===== config.mk =====
export PLATFORM = asap7
export DESIGN_NAME = fifo_uart_tx
export DESIGN_NICKNAME = d
export VERILOG_FILES = /design/src/rtl/fifo_uart_pkg.sv /design/src/rtl/fifo_uart_tx_baud.sv /design/src/rtl/fifo_uart_tx.sv
export SDC_FILE = /design/constraint.sdc
export NUM_CORES = 1
export LEC_CHECK = 0
export ABC_AREA = 1
export BUFFER_PORTS_ARGS = -buffer_cell BUFx2_ASAP7_75t_R
export CELL_PAD_IN_SITES_DETAIL_PLACEMENT = 1
export CELL_PAD_IN_SITES_GLOBAL_PLACEMENT = 2
export CORE_MARGIN = 3
export CORE_UTILIZATION = 40
export CORNER = WC
export CTS_CLUSTER_DIAMETER = 20
export DETAILED_ROUTE_END_ITERATION = 16
export PLACE_DENSITY = 0.83
export SYNTH_ARGS = -nofsm -noshare
export SYNTH_HDL_FRONTEND = slang
export SYNTH_SLANG_ARGS = --single-unit

===== constraint.sdc =====
# times in ps, capacitances in fF
create_clock -name clk -period 580 [get_ports clk]
set_clock_uncertainty 5 [all_clocks]
set_input_delay 116 -clock clk [delete_from_list [all_inputs] [get_ports clk]]
set_output_delay 116 -clock clk [all_outputs]
set_load 2 [all_outputs]

===== src/rtl/fifo_uart_pkg.sv =====
// Shared types for the FIFO-fed UART transmitter; FIFO_UART_TX_PARITY_EN adds the PARITY state.
package fifo_uart_pkg;

  typedef enum logic [2:0] {
    IDLE,
    POP,
    CAPTURE,
    START,
    DATA,
`ifdef FIFO_UART_TX_PARITY_EN
    PARITY,
`endif
    STOP
  } tx_state_t;

  localparam logic TXD_IDLE  = 1'b1;
  localparam logic START_BIT = 1'b0;

endpackage


===== src/rtl/fifo_uart_tx_baud.sv =====
// Bit-period counter: bit_tick on the last cycle of each serial bit, near_tick one cycle earlier.
module uart_baud_tick #(
  parameter int CLKS_PER_BIT = 16
) (
  input  logic clk,
  input  logic reset,
  input  logic clear,
  output logic bit_tick,
  output logic near_tick
);

  localparam int CW = $clog2(CLKS_PER_BIT);
  localparam logic [CW-1:0] LAST = CW'(CLKS_PER_BIT - 1);
  localparam logic [CW-1:0] NEAR = CW'(CLKS_PER_BIT - 2);

  logic [CW-1:0] cnt_q, cnt_d;

  always_comb begin
    cnt_d = cnt_q;
    if (clear || cnt_q == LAST) begin
      cnt_d = '0;
    end else begin
      cnt_d = cnt_q + CW'(1);
    end
  end

  always_ff @(posedge clk or posedge reset) begin
    if (reset) begin
      cnt_q <= '0;
    end else begin
      cnt_q <= cnt_d;
    end
  end

  assign bit_tick  = !clear && (cnt_q == LAST);
  assign near_tick = !clear && (cnt_q == NEAR);

endmodule


===== src/rtl/fifo_uart_tx.sv =====
// Pops bytes from the synchronous FIFO and sends them as 8N1 UART frames on txd.
// Defining FIFO_UART_TX_PARITY_EN inserts an even-parity bit (8E1).
module fifo_uart_tx
  import fifo_uart_pkg::*;
#(
  parameter int DATA_WIDTH   = 8,
  parameter int CLKS_PER_BIT = 16
) (
  input  logic                  clk,
  input  logic                  reset,
  input  logic                  enable,
  input  logic                  fifo_empty,
  input  logic [DATA_WIDTH-1:0] fifo_data,
  output logic                  fifo_rs,
  output logic                  fifo_re,
  output logic                  txd,
  output logic                  busy,
  output logic                  frame_done
);

  localparam int BW = $clog2(DATA_WIDTH);
  localparam logic [BW-1:0] LAST_BIT = BW'(DATA_WIDTH - 1);

  tx_state_t             state_q, state_d;
  logic [DATA_WIDTH-1:0] shift_q, shift_d;
  logic [BW-1:0]         bit_cnt_q, bit_cnt_d;
  logic                  txd_q, txd_d;
  logic                  busy_q, busy_d;
  logic                  pop_q, pop_d;
  logic                  done_q, done_d;
`ifdef FIFO_UART_TX_PARITY_EN
  logic                  parity_q, parity_d;
`endif

  logic baud_clr, bit_tick, near_tick;

  // Counter held at zero until the start bit begins, so every bit is a full period.
  assign baud_clr = (state_q == IDLE) || (state_q == POP) || (state_q == CAPTURE);

  uart_baud_tick #(.CLKS_PER_BIT(CLKS_PER_BIT)) u_baud (
    .clk       (clk),
    .reset     (reset),
    .clear     (baud_clr),
    .bit_tick  (bit_tick),
    .near_tick (near_tick)
  );

  always_comb begin
    state_d   = state_q;
    shift_d   = shift_q;
    bit_cnt_d = bit_cnt_q;
    txd_d     = txd_q;
    pop_d     = 1'b0;
    done_d    = 1'b0;
`ifdef FIFO_UART_TX_PARITY_EN
    parity_d  = parity_q;
`endif
    case (state_q)
      IDLE: begin
        if (enable && !fifo_empty) begin
          state_d = POP;
          pop_d   = 1'b1;
        end
      end
      POP: state_d = CAPTURE;
      CAPTURE: begin
        shift_d   = fifo_data;
        bit_cnt_d = '0;
        txd_d     = START_BIT;
        state_d   = START;
`ifdef FIFO_UART_TX_PARITY_EN
        parity_d  = ^fifo_data;
`endif
      end
      START: begin
        if (bit_tick) begin
          state_d = DATA;
          txd_d   = shift_q[0];
        end
      end
      DATA: begin
        if (bit_tick) begin
          if (bit_cnt_q == LAST_BIT) begin
            bit_cnt_d = '0;
`ifdef FIFO_UART_TX_PARITY_EN
            state_d   = PARITY;
            txd_d     = parity_q;
`else
            state_d   = STOP;
            txd_d     = TXD_IDLE;
`endif
          end else begin
            bit_cnt_d = bit_cnt_q + BW'(1);
            shift_d   = shift_q >> 1;
            txd_d     = shift_q[1];
          end
        end
      end
`ifdef FIFO_UART_TX_PARITY_EN
      PARITY: begin
        if (bit_tick) begin
          state_d = STOP;
          txd_d   = TXD_IDLE;
        end
      end
`endif
      STOP: begin
        done_d = near_tick;
        if (bit_tick) begin
          if (enable && !fifo_empty) begin
            state_d = POP;
            pop_d   = 1'b1;
          end else begin
            state_d = IDLE;
          end
        end
      end
      default: begin
        state_d = IDLE;
        txd_d   = TXD_IDLE;
      end
    endcase
    busy_d = (state_d != IDLE);
  end

  always_ff @(posedge clk or posedge reset) begin
    if (reset) begin
      state_q   <= IDLE;
      shift_q   <= '0;
      bit_cnt_q <= '0;
      txd_q     <= TXD_IDLE;
      busy_q    <= 1'b0;
      pop_q     <= 1'b0;
      done_q    <= 1'b0;
`ifdef FIFO_UART_TX_PARITY_EN
      parity_q  <= 1'b0;
`endif
    end else begin
      state_q   <= state_d;
      shift_q   <= shift_d;
      bit_cnt_q <= bit_cnt_d;
      txd_q     <= txd_d;
      busy_q    <= busy_d;
      pop_q     <= pop_d;
      done_q    <= done_d;
`ifdef FIFO_UART_TX_PARITY_EN
      parity_q  <= parity_d;
`endif
    end
  end

  assign fifo_rs    = pop_q;
  assign fifo_re    = pop_q;
  assign txd        = txd_q;
  assign busy       = busy_q;
  assign frame_done = done_q;

endmodule


==> results of run 1 <==
==> placed cells by master, fill, tap and decap left out <==
cell | Yosys | routed
OAI21x1_ASAP7_75t_R | 20 | 20
NAND2x2_ASAP7_75t_R | 1 | 1
AOI21x1_ASAP7_75t_R | 4 | 4
OA211x2_ASAP7_75t_R | 1 | 1
OR4x1_ASAP7_75t_R | 2 | 2
NOR2x2_ASAP7_75t_R | 2 | 2
NAND3x2_ASAP7_75t_R | 1 | 1
INVx3_ASAP7_75t_R | 1 | 1
OR3x1_ASAP7_75t_R | 1 | 1
NOR2x1_ASAP7_75t_R | 14 | 14
AND2x2_ASAP7_75t_R | 2 | 2
XNOR2x2_ASAP7_75t_R | 1 | 1
INVx4_ASAP7_75t_R | 1 | 1
OAI22x1_ASAP7_75t_R | 1 | 1
BUFx2_ASAP7_75t_R | 3 | 21
TIEHIx1_ASAP7_75t_R | 1 | 22
AND4x1_ASAP7_75t_R | 1 | 1
INVx1_ASAP7_75t_R | 21 | 21
NAND3x1_ASAP7_75t_R | 1 | 1
INVx2_ASAP7_75t_R | 1 | 1
NAND2x1_ASAP7_75t_R | 23 | 23
OA21x2_ASAP7_75t_R | 6 | 6
BUFx8_ASAP7_75t_R | 0 | 1
DFFASRHQNx1_ASAP7_75t_R | 22 | 22
AND2x4_ASAP7_75t_R | 1 | 1
AO21x1_ASAP7_75t_R | 2 | 2
==> sequential cells by signal, indices dropped and copies added (netlist names) <==
register,cells
bit_cnt_q,3
busy,1
fifo_re,1
frame_done,1
shift_q,8
state_q,3
txd,1
u_baud.cnt_q,4
==> metrics by stage <==
step	util, %	instance area, sq um
after floorplan	-	19.92
after global placement	49.51	22.00
after detailed placement	49.51	22.00
after CTS	50.39	22.39
after global routing	50.39	22.39
final	50.39	22.39
==> per-layer routing <==
metal  share of wire [%]  vias to the layer above  track usage [%]
M7                     0                        -                0
M6                     0                        0                0
M5                   3.7                        2            1.094
M4                    10                       13            1.554
M3                    52                       41            5.743
M2                    34                      649            4.950
M1                     -                      475                -
==> power by group <==
group | internal [W] | switching (W) | total (W)
Sequential | 0.0000476 | 0.0000151 | 0.0000627
Clock | 0.00000871 | 0.0000106 | 0.0000193
Combinational | 0.0000293 | 0.0000454 | 0.0000748
==> kinds of logic (layout without fill, tap and decap cells) <==
kind of cell / Yosys count / count (layout) / share of synthesized area, %
other: 1 / 22 / 0.2302
AOI/OAI and AO/OA: 34 / 34 / 20.26
xor gates and xnor gates: 1 / 1 / 0.8442
and+or+nand+nor: 49 / 49 / 25.48
buffers and inverters: 29 / 46 / 9.286
DFF: 22 / 22 / 43.90
==> path summary, 6_finish.rpt <==
path / to / cells after the start / start / slack (ps)
worst max-delay path: shift_q[6]$_DFFE_PP0P_ / 6 / state_q[0]$_DFF_PP0_ / 150
worst min-delay path: shift_q[7]$_DFFE_PP0P_ / 3 / fifo_data[7] / 64
worst max register to register: shift_q[6]$_DFFE_PP0P_ / 6 / state_q[0]$_DFF_PP0_ / 150
worst min register to register: bit_cnt_q[2]$_DFFE_PP0P_ / 1 / bit_cnt_q[2]$_DFFE_PP0P_ / 76
max in group asynchronous: u_baud.cnt_q[3]$_DFF_PP0_ / 3 / reset / 363
min in group asynchronous: state_q[0]$_DFF_PP0_ / 2 / reset / 75
==> tightest hold or removal path, stage by stage <==
cell and delay (ps):
BUFx2_ASAP7_75t_R 24, NAND2x1_ASAP7_75t_R 18, OAI22x1_ASAP7_75t_R 14
==> area by class of cell <==
| cell class | instances | area [sq um] | area share (%) |
|---|---|---|---|
| timing repair buffer | 18 | 1.312 | 5.859 |
| tap | 48 | 1.400 | 6.250 |
| inverter | 24 | 1.137 | 5.078 |
| sequential | 22 | 8.340 | 37.24 |
| tie | 22 | 0.9623 | 4.297 |
| clock buffer | 4 | 0.3937 | 1.758 |
| multi-input combinational | 84 | 8.850 | 39.52 |
==> metrics.txt, run 1 <==
area share of the largest cell type after synthesis around 44%; Achievable Freq 2326 MHz; instance count after placement with tap cells included 218; maximum number of pins on one net before global-route repair 16; CP top delay family flip-flops; Min Clock Period, post-route between 400 and 500 ps; fraction of layout cells with a size suffix above 1 22.99%; post-route ant nets 0; critical path startpoint category flip-flop; detailed-routing iteration count for the pre-antenna-repair pass 2; Layout Cells excl Fill approximately 220; maximum VDD drop 0.001170 V; total number of clock tree sinks 22; largest cells by area after synthesis DFFASRHQNx1_ASAP7_75t_R (44%), OAI21x1_ASAP7_75t_R (12%), NAND2x1_ASAP7_75t_R (11%), NOR2x1_ASAP7_75t_R (6.4%), INVx1_ASAP7_75t_R (4.8%); share of synthesized flip-flops with an asynchronous set or reset 100.0%; clock edge transition at the registers on the reported setup and hold paths between 60 and 70 ps; Final TNS setup 0 ps; starting DRC count in detailed routing 12; highest net fanout along the worst path 12; Final Wtd Congestion roughly 0.49; wire length on M2 about 120 microns; worst-skew pair later-pin latency 72 ps; overall die area around 170 sq um; count of inserted antenna diode cells 0; total wire length after detailed routing approximately 350 microns; number of CTS-inserted buffers 3; final hold violations 0; path class of the lowest-slack min-delay path in2reg; vias after detailed routing 1180; post-CTS setup buffer count 0; remaining global-route overflow 0; global-route wire length before repair ~570 microns; Worst Tran Pin Value 192.4 ps; library cell with the highest instance count after synthesis NAND2x1_ASAP7_75t_R; relative slew slack about two fifths; count of nets after finishing 187; max-cap violations 0; Netlist Area Pre-Place approximately 19 sq um; Via-to-Cell Ratio 5.315; cts-stage hold buffer count 0; placement row count 24; number of global-route vias before repair ~1200; Netlist cell types 27; Max Root-Sink Buffers 2; CTS root buffer BUFx2_ASAP7_75t_R; P per Cell Area approximately 7000 nW/um^2; M4 wirelength from detailed routing roughly 35 microns; wire length on M3 between 150 and 200 microns; chip width about 13 microns; core footprint roughly 44 sq um; Die Y-Extent ~13 microns; final setup slack of the worst path ~150 ps; final count of pins violating max slew 0; quantity of I/O buffers inserted on ports 16; result of the run complete, no violations; CTS resizes 0; CP endpoint kind flip-flop; Critical-path top delay cell DFFASRHQNx1_ASAP7_75t_R; Layout Area Growth over Synthesis 17.88%; delay of the slowest cell on the worst path about 160 ps; TritonCTS clock tree done; unrepaired setup endpoints after global routing no; worst path buffer plus inverter count 1; biggest area consumer among synthesized cells DFFASRHQNx1_ASAP7_75t_R; post-layout total power between 0.00015 and 0.0002 W; total DRC errors in the routed layout 0; num ports 17; yosys synthesis warning count 1; initial cell density of the core between 40% and 50%; per-cell routed wire length between 1.5 and 2 microns; top cell types by occurrence after synthesis NAND2x1_ASAP7_75t_R (23), DFFASRHQNx1_ASAP7_75t_R (22), INVx1_ASAP7_75t_R (21), OAI21x1_ASAP7_75t_R (20), NOR2x1_ASAP7_75t_R (14); Tcrit/Tclk final roughly three quarters; Post-Place Setup Slack around 160 ps; global-route total usage across every layer around 2.7%; CTS H-tree depth 1; critical path, cell by cell NAND3x2 -> BUFx2 -> NAND2x1 -> OAI21x1 -> NAND2x1 -> OAI21x1; placed wire-length estimate around 300 microns; # fillers 310; sequential element share of the synthesized area roughly 44%; most used flip-flop cell after synthesis DFFASRHQNx1_ASAP7_75t_R; cell leakage power approximately 190 nW; required time of the critical path a little over 600 ps; synthesized netlist cell count roughly 140; category of the most critical setup path reg2reg; average cell area after synthesis about 0.14 sq um; smallest hold slack around 64 ps; final-report setup violation count 0; Critical Path AT ~470 ps; synthesized flop and latch total 22
Note: power is estimated with default switching activity, not from simulation.
==> run 2, diff against run 1 <==
--- a/config.mk
+++ b/config.mk
@@ -5,16 +5,16 @@
 export SDC_FILE = /design/constraint.sdc
 export NUM_CORES = 1
 export LEC_CHECK = 0
-export ABC_AREA = 1
+export ABC_AREA = 0
 export BUFFER_PORTS_ARGS = -buffer_cell BUFx2_ASAP7_75t_R
 export CELL_PAD_IN_SITES_DETAIL_PLACEMENT = 1
 export CELL_PAD_IN_SITES_GLOBAL_PLACEMENT = 2
 export CORE_MARGIN = 3
-export CORE_UTILIZATION = 40
+export CORE_UTILIZATION = 35
 export CORNER = WC
 export CTS_CLUSTER_DIAMETER = 20
 export DETAILED_ROUTE_END_ITERATION = 16
-export PLACE_DENSITY = 0.83
+export PLACE_DENSITY = 0.78
 export SYNTH_ARGS = -nofsm -noshare
 export SYNTH_HDL_FRONTEND = slang
 export SYNTH_SLANG_ARGS = --single-unit
==> constraint.sdc (replaced) <==
# times in ps, capacitances in fF
create_clock -name clk -period 390 [get_ports clk]
set_clock_uncertainty 5 [all_clocks]
set_input_delay 78 -clock clk [delete_from_list [all_inputs] [get_ports clk]]
set_output_delay 78 -clock clk [all_outputs]
set_load 2 [all_outputs]
==> metrics.txt, run 2 <==
quantity of I/O buffers inserted on ports 16; synthesized flop and latch total 22; Die Y-Extent around 13 microns; Critical Path AT 445 ps; relative slew slack between 50% and 60%; critical path startpoint category flip-flop; wire length on M3 about 180 microns; Layout Area Growth over Synthesis 28.32%; total DRC errors in the routed layout 0; worst-skew pair later-pin latency 73 ps; overall die area ~170 sq um; delay of the slowest cell on the worst path between 100 and 150 ps; Tcrit/Tclk final 101.5%; share of synthesized flip-flops with an asynchronous set or reset 100.0%; global-route total usage across every layer roughly 2.6%; final-report setup violation count 9; placement row count 25; total wire length after detailed routing 377 microns; largest registers shift_q (8), u_baud.cnt_q (4); TritonCTS clock tree done; placed wire-length estimate approximately 300 microns; number of flip-flops in the largest register 8; most used flip-flop cell after synthesis DFFASRHQNx1_ASAP7_75t_R; core footprint slightly below 50 sq um; remaining global-route overflow 0; top cell types by occurrence after synthesis DFFASRHQNx1_ASAP7_75t_R (22), OA21x2_ASAP7_75t_R (18), NAND2x1_ASAP7_75t_R (17), INVx1_ASAP7_75t_R (15), AO21x1_ASAP7_75t_R (7); max-cap violations 0; vias after detailed routing ~1300; worst path buffer plus inverter count 1; yosys synthesis warning count 1; highest net fanout along the worst path 15; cts-stage hold buffer count 0; Max Root-Sink Buffers 2; biggest area consumer among synthesized cells DFFASRHQNx1_ASAP7_75t_R; Netlist Area Pre-Place around 18 sq um; largest cells by area after synthesis DFFASRHQNx1_ASAP7_75t_R (46%), OA21x2_ASAP7_75t_R (10%), NAND2x1_ASAP7_75t_R (8.3%), INVx1_ASAP7_75t_R (3.6%), AO21x1_ASAP7_75t_R (3.4%); CTS H-tree depth 1; Final Wtd Congestion roughly 0.47; average cell area after synthesis approximately 0.14 sq um; global-route wire length before repair between 500 and 600 microns; required time of the critical path about 440 ps; sequential element share of the synthesized area around 46%; per-cell routed wire length about 1.6 microns; final hold violations 0; M4 wirelength from detailed routing approximately 32 microns; Via-to-Cell Ratio between 5 and 6; final count of pins violating max slew 0; initial cell density of the core between 30% and 40%; chip width approximately 13 microns; Min Clock Period, post-route ~400 ps; clock edge transition at the registers on the reported setup and hold paths between 60 and 70 ps; commonest non-fill, non-tap cell in the layout BUFx2_ASAP7_75t_R; CP top delay family simple AND/OR/NAND/NOR gates; final setup slack of the worst path -5.804 ps; wire length on M2 139 microns; category of the most critical setup path reg2reg; # fillers 345; count of nets after finishing between 150 and 200; number of global-route vias before repair between 1000 and 1500; path class of the lowest-slack min-delay path in2reg; library cell with the highest instance count after synthesis DFFASRHQNx1_ASAP7_75t_R; Achievable Freq roughly 2500 MHz; Critical-path top delay cell DFFASRHQNx1_ASAP7_75t_R; total number of clock tree sinks 22; num ports 17; result of the run finished, violations left; post-layout total power 0.0002134 W; CP endpoint kind flip-flop; area share of the largest cell type after synthesis between 40% and 50%; violations in the final reports setup timing; Netlist cell types 26; cell leakage power 237.1 nW; number of CTS-inserted buffers 3; count of inserted antenna diode cells 0; smallest hold slack 22.07 ps; detailed-routing iteration count for the pre-antenna-repair pass 3; unrepaired setup endpoints after global routing yes; fraction of layout cells with a size suffix above 1 around 42%; starting DRC count in detailed routing 16; P per Cell Area about 9200 nW/um^2; maximum number of pins on one net before global-route repair 18; Worst Tran Pin Value about 150 ps; CTS root buffer BUFx2_ASAP7_75t_R; largest register by flop count shift_q; post-route ant nets 0; maximum VDD drop approximately 0.0017 V; commonest non-fill, non-tap cells in the layout BUFx2_ASAP7_75t_R (39), DFFASRHQNx1_ASAP7_75t_R (22), TIEHIx1_ASAP7_75t_R (22); synthesized netlist cell count around 130; critical path, cell by cell OR4x2 -> OR3x1 -> AO21x1 -> BUFx6f -> NAND2x1 -> OA21x2
-- run 2: changes by cell type after synthesis, sizes merged, moves of 7 or more --
cell   previous run  this run
INV              24        15
NAND2            24        17
NOR2             16         4
OA21              6        18
OAI21            20         3
-- run 2: power breakdown --
part	total (W)	switching, W	internal, W
Sequential	0.0000843	0.0000123	0.0000719
Clock	0.0000291	0.0000161	0.0000130
Combinational	0.000100	0.0000424	0.0000574
-- run 2: metrics by stage --
step	instances	setup TNS [ps]	setup slack, ps	utilization (%)	cell area [sq um]
final	236	-40.10	-5.804	48.06	23.12
after global routing	236	-124.8	-16.03	48.06	23.12
after floorplan	149	-330.6	-51.17	-	19.01
after detailed placement	223	-1.159	-1.159	45.67	21.97
after global placement	223	0	5.483	45.67	21.97
after CTS	230	-35.07	-4.426	47.06	22.64
-- run 2: timing repair --
item / CTS / global route
gates resized for setup: 1 / 3
endpoints found under the setup margin: 9 / 12
setup buffers: 3 / 6
pin swaps: 1 / 6
hold endpoints to repair: 0 / 0
-- run 2: cell type report --
class,count,area (sq um),area share (%)
inverter,15,0.6561,2.837
tap,50,1.458,6.305
sequential,22,8.340,36.07
tie,22,0.9623,4.161
timing repair buffer,43,3.383,14.63
multi-input combinational,80,7.932,34.30
clock buffer,4,0.3937,1.702
-- run 2: layer usage --
metal / GRT usage, % / vias to the layer above / part of all wire (%)
M1: - / 520 / -
M2: 5.134 / 711 / 37
M3: 4.626 / 39 / 47
M4: 1.461 / 15 / 8.5
M5: 1.531 / 0 / 6.9
M6: 0 / 0 / 0
M7: 0 / - / 0
-- run 2: cell families (layout without fill, tap and decap cells) --
kind of cell    Yosys count  after routing  synth area share [%]
simple gates             42             42                 21.20
compound gates           37             37                 21.60
flops                    22             22                 46.28
xor+xnor                  1              1                0.8900
other cells               1             22                0.2427
buf+inv                  25             62                 9.790
-- run 2: worst paths after layout --
| kind | depth (start not counted) | slack, ps | endpoint | start |
|---|---|---|---|---|
| min in group asynchronous | 2 | 24 | shift_q[5]$_DFFE_PP0P_ | reset |
| max | 6 | -6 | shift_q[1]$_DFFE_PP0P_ | u_baud.cnt_q[3]$_DFF_PP0_ |
| max in group asynchronous | 3 | 232 | busy$_DFF_PP0_ | reset |
| min reg2reg | 2 | 93 | shift_q[7]$_DFFE_PP0P_ | shift_q[7]$_DFFE_PP0P_ |
| max reg2reg | 6 | -6 | shift_q[1]$_DFFE_PP0P_ | u_baud.cnt_q[3]$_DFF_PP0_ |
| min | 2 | 22 | fifo_re$_DFF_PP0_ | enable |
==> run 3, diff against run 2 <==
--- a/config.mk
+++ b/config.mk
@@ -6,15 +6,17 @@
 export NUM_CORES = 1
 export LEC_CHECK = 0
 export ABC_AREA = 0
+export ABC_CLOCK_PERIOD_IN_PS = 510
 export BUFFER_PORTS_ARGS = -buffer_cell BUFx2_ASAP7_75t_R
 export CELL_PAD_IN_SITES_DETAIL_PLACEMENT = 1
 export CELL_PAD_IN_SITES_GLOBAL_PLACEMENT = 2
 export CORE_MARGIN = 3
-export CORE_UTILIZATION = 35
+export CORE_UTILIZATION = 40
 export CORNER = WC
 export CTS_CLUSTER_DIAMETER = 20
+export CTS_CLUSTER_SIZE = 20
 export DETAILED_ROUTE_END_ITERATION = 16
-export PLACE_DENSITY = 0.78
+export PLACE_DENSITY = 0.84
 export SYNTH_ARGS = -nofsm -noshare
 export SYNTH_HDL_FRONTEND = slang
 export SYNTH_SLANG_ARGS = --single-unit
==> constraint.sdc (replaced) <==
# times in ps, capacitances in fF
create_clock -name clk -period 510 [get_ports clk]
set_clock_uncertainty 5 [all_clocks]
set_input_delay 102 -clock clk [delete_from_list [all_inputs] [get_ports clk]]
set_output_delay 102 -clock clk [all_outputs]
set_load 2 [all_outputs]
==> metrics.txt, run 3 (synthesis results as in run 2) <==
final-report setup violation count 0; number of CTS-inserted buffers 3; category of the most critical setup path reg2reg; total DRC errors in the routed layout 0; required time of the critical path about 550 ps; wire length on M2 between 150 and 200 microns; Max Root-Sink Buffers 2; global-route total usage across every layer between 2 and 3%; commonest non-fill, non-tap cells in the layout BUFx2_ASAP7_75t_R (26), DFFASRHQNx1_ASAP7_75t_R (22), TIEHIx1_ASAP7_75t_R (22); Final Wtd Congestion 0.4980; sequential share of power a little over two fifths; Min Clock Period, post-route ~470 ps; final hold violations 0; quantity of I/O buffers inserted on ports 16; Critical Path AT between 500 and 600 ps; Final TNS setup 0 ps; per-cell routed wire length 1.704 microns; CP endpoint kind flip-flop; result of the run complete, no violations; initial cell density of the core between 40% and 50%; Layout Area Growth over Synthesis 18.69%; net switching power figure roughly 0.000052 W; starting DRC count in detailed routing 26; unrepaired setup endpoints after global routing no; CTS resizes 0; number of global-route vias before repair roughly 1200; Clk network pwr share between 10 and 15%; total number of clock tree sinks 22; largest registers shift_q (8), u_baud.cnt_q (4); overall die area approximately 160 sq um; post-route ant nets 0; vias after detailed routing around 1300; highest net fanout along the worst path 15; clock edge transition at the registers on the reported setup and hold paths about 60 ps; Die Y-Extent between 10 and 15 microns; chip width around 13 microns; max layer used M5; remaining global-route overflow 0; max-cap violations 0; worst flop-to-flop path endpoint shift_q[7]$_DFFE_PP0P_; CTS root buffer BUFx2_ASAP7_75t_R; relative slew slack 40.94%; CTS H-tree depth 1; total wire length after detailed routing 363 microns; number of flip-flops in the largest register 8; final count of pins violating max slew 0; largest register by flop count shift_q; TritonCTS clock tree done; worst-skew pair later-pin latency a little over 70 ps; switching share of power ~34%; global-route wire length before repair around 600 microns; count of inserted antenna diode cells 0; R2R cell count 4; critical path startpoint category flip-flop; reg2reg start state_q[0]$_DFF_PP0_; worst reg2reg setup slack around 37 ps; count of nets after finishing 180; placement row count 23; Worst Tran Pin Value about 190 ps; cell leakage power 204.6 nW; path class of the lowest-slack min-delay path in2reg; P per Cell Area just over 7000 nW/um^2; maximum number of pins on one net before global-route repair 16; post-CTS setup buffer count 0; core footprint around 41 sq um; commonest non-fill, non-tap cell in the layout BUFx2_ASAP7_75t_R; worst setup path start state_q[0]$_DFF_PP0_; detailed-routing iteration count for the pre-antenna-repair pass 2; cts-stage hold buffer count 0; cell-internal power 0.0001017 W; post-layout total power between 0.00015 and 0.0002 W; M4 wirelength from detailed routing ~24 microns; wire length on M3 about 160 microns; fraction of layout cells with a size suffix above 1 about a third; placed wire-length estimate a little under 300 microns; Worst Setup EP shift_q[7]$_DFFE_PP0P_; num ports 17; Via-to-Cell Ratio between 5 and 6; Achievable Freq around 2100 MHz; part of the power in combinational logic approximately 43%; Tcrit/Tclk final 92.67%; maximum VDD drop ~0.0019 V
==> run 3: changes by cell type in the layout (fill, tap and decap cells not counted), sizes merged <==
cell | previous run | this run
BUF | 47 | 28
==> run 3: through the flow <==
step / instance area [sq um] / worst slack [ps] / cells / util (%) / hold slack, ps
2_1_floorplan: 18.94 / 64.45 / 149 / - / 80.55
3_3_place_gp: 21.00 / 58.48 / 209 / 50.90 / 83.93
3_5_place_dp: 21.00 / 51.34 / 209 / 50.90 / 87.24
4_1_cts: 21.39 / 38.33 / 213 / 51.86 / 39.75
5_1_grt: 21.39 / 15.35 / 213 / 51.86 / 33.96
6_report: 21.39 / 37.39 / 213 / 51.86 / 42.20
==> run 3: power by group through the flow <==
stage	Clock (W)	Combinational [W]	Sequential, W
6_report	0.0000218	0.0000663	0.0000659
5_1_grt	0.0000239	0.0000705	0.0000667
4_1_cts	0.0000223	0.0000666	0.0000659
3_5_place_dp	0	0.0000663	0.0000669
3_3_place_gp	0	0.0000651	0.0000669
2_1_floorplan	0	0.0000585	0.0000673
==> run 3: layout make-up <==
class / instances / area, sq um
flip-flops and latches: 22 / 8.340
multi-input cells: 80 / 7.873
clock buffers: 4 / 0.3937
repair buffers: 24 / 1.823
fillers: 302 / 19.86
inverters: 15 / 0.6561
tie cells: 22 / 0.9623
well taps: 46 / 1.341
==> run 3: layer usage <==
| layer | vias to the layer above | GRT usage [%] |
|---|---|---|
| M1 | 482 | - |
| M2 | 692 | 6.630 |
| M3 | 65 | 5.011 |
| M4 | 12 | 0.7280 |
| M5 | 0 | 1.135 |
| M6 | 0 | 0 |
| M7 | - | 0 |
==> run 3: worst min-delay path by stage <==
stage,to,from,cells past startpoint
final,fifo_re$_DFF_PP0_,enable,2
after global routing,fifo_re$_DFF_PP0_,enable,2
after CTS,fifo_re$_DFF_PP0_,enable,2
after detailed placement,bit_cnt_q[1]$_DFFE_PP0P_,bit_cnt_q[1]$_DFFE_PP0P_,1
after global placement,bit_cnt_q[1]$_DFFE_PP0P_,bit_cnt_q[1]$_DFFE_PP0P_,1
after floorplan,bit_cnt_q[1]$_DFFE_PP0P_,bit_cnt_q[1]$_DFFE_PP0P_,1
==> run 3: critical path: stages, from the launching register on <==
cell,delay (ps)
DFFASRHQNx1_ASAP7_75t_R,145
NAND2x1_ASAP7_75t_R,65
OR3x1_ASAP7_75t_R,49
AO21x1_ASAP7_75t_R,107
AO32x1_ASAP7_75t_R,71
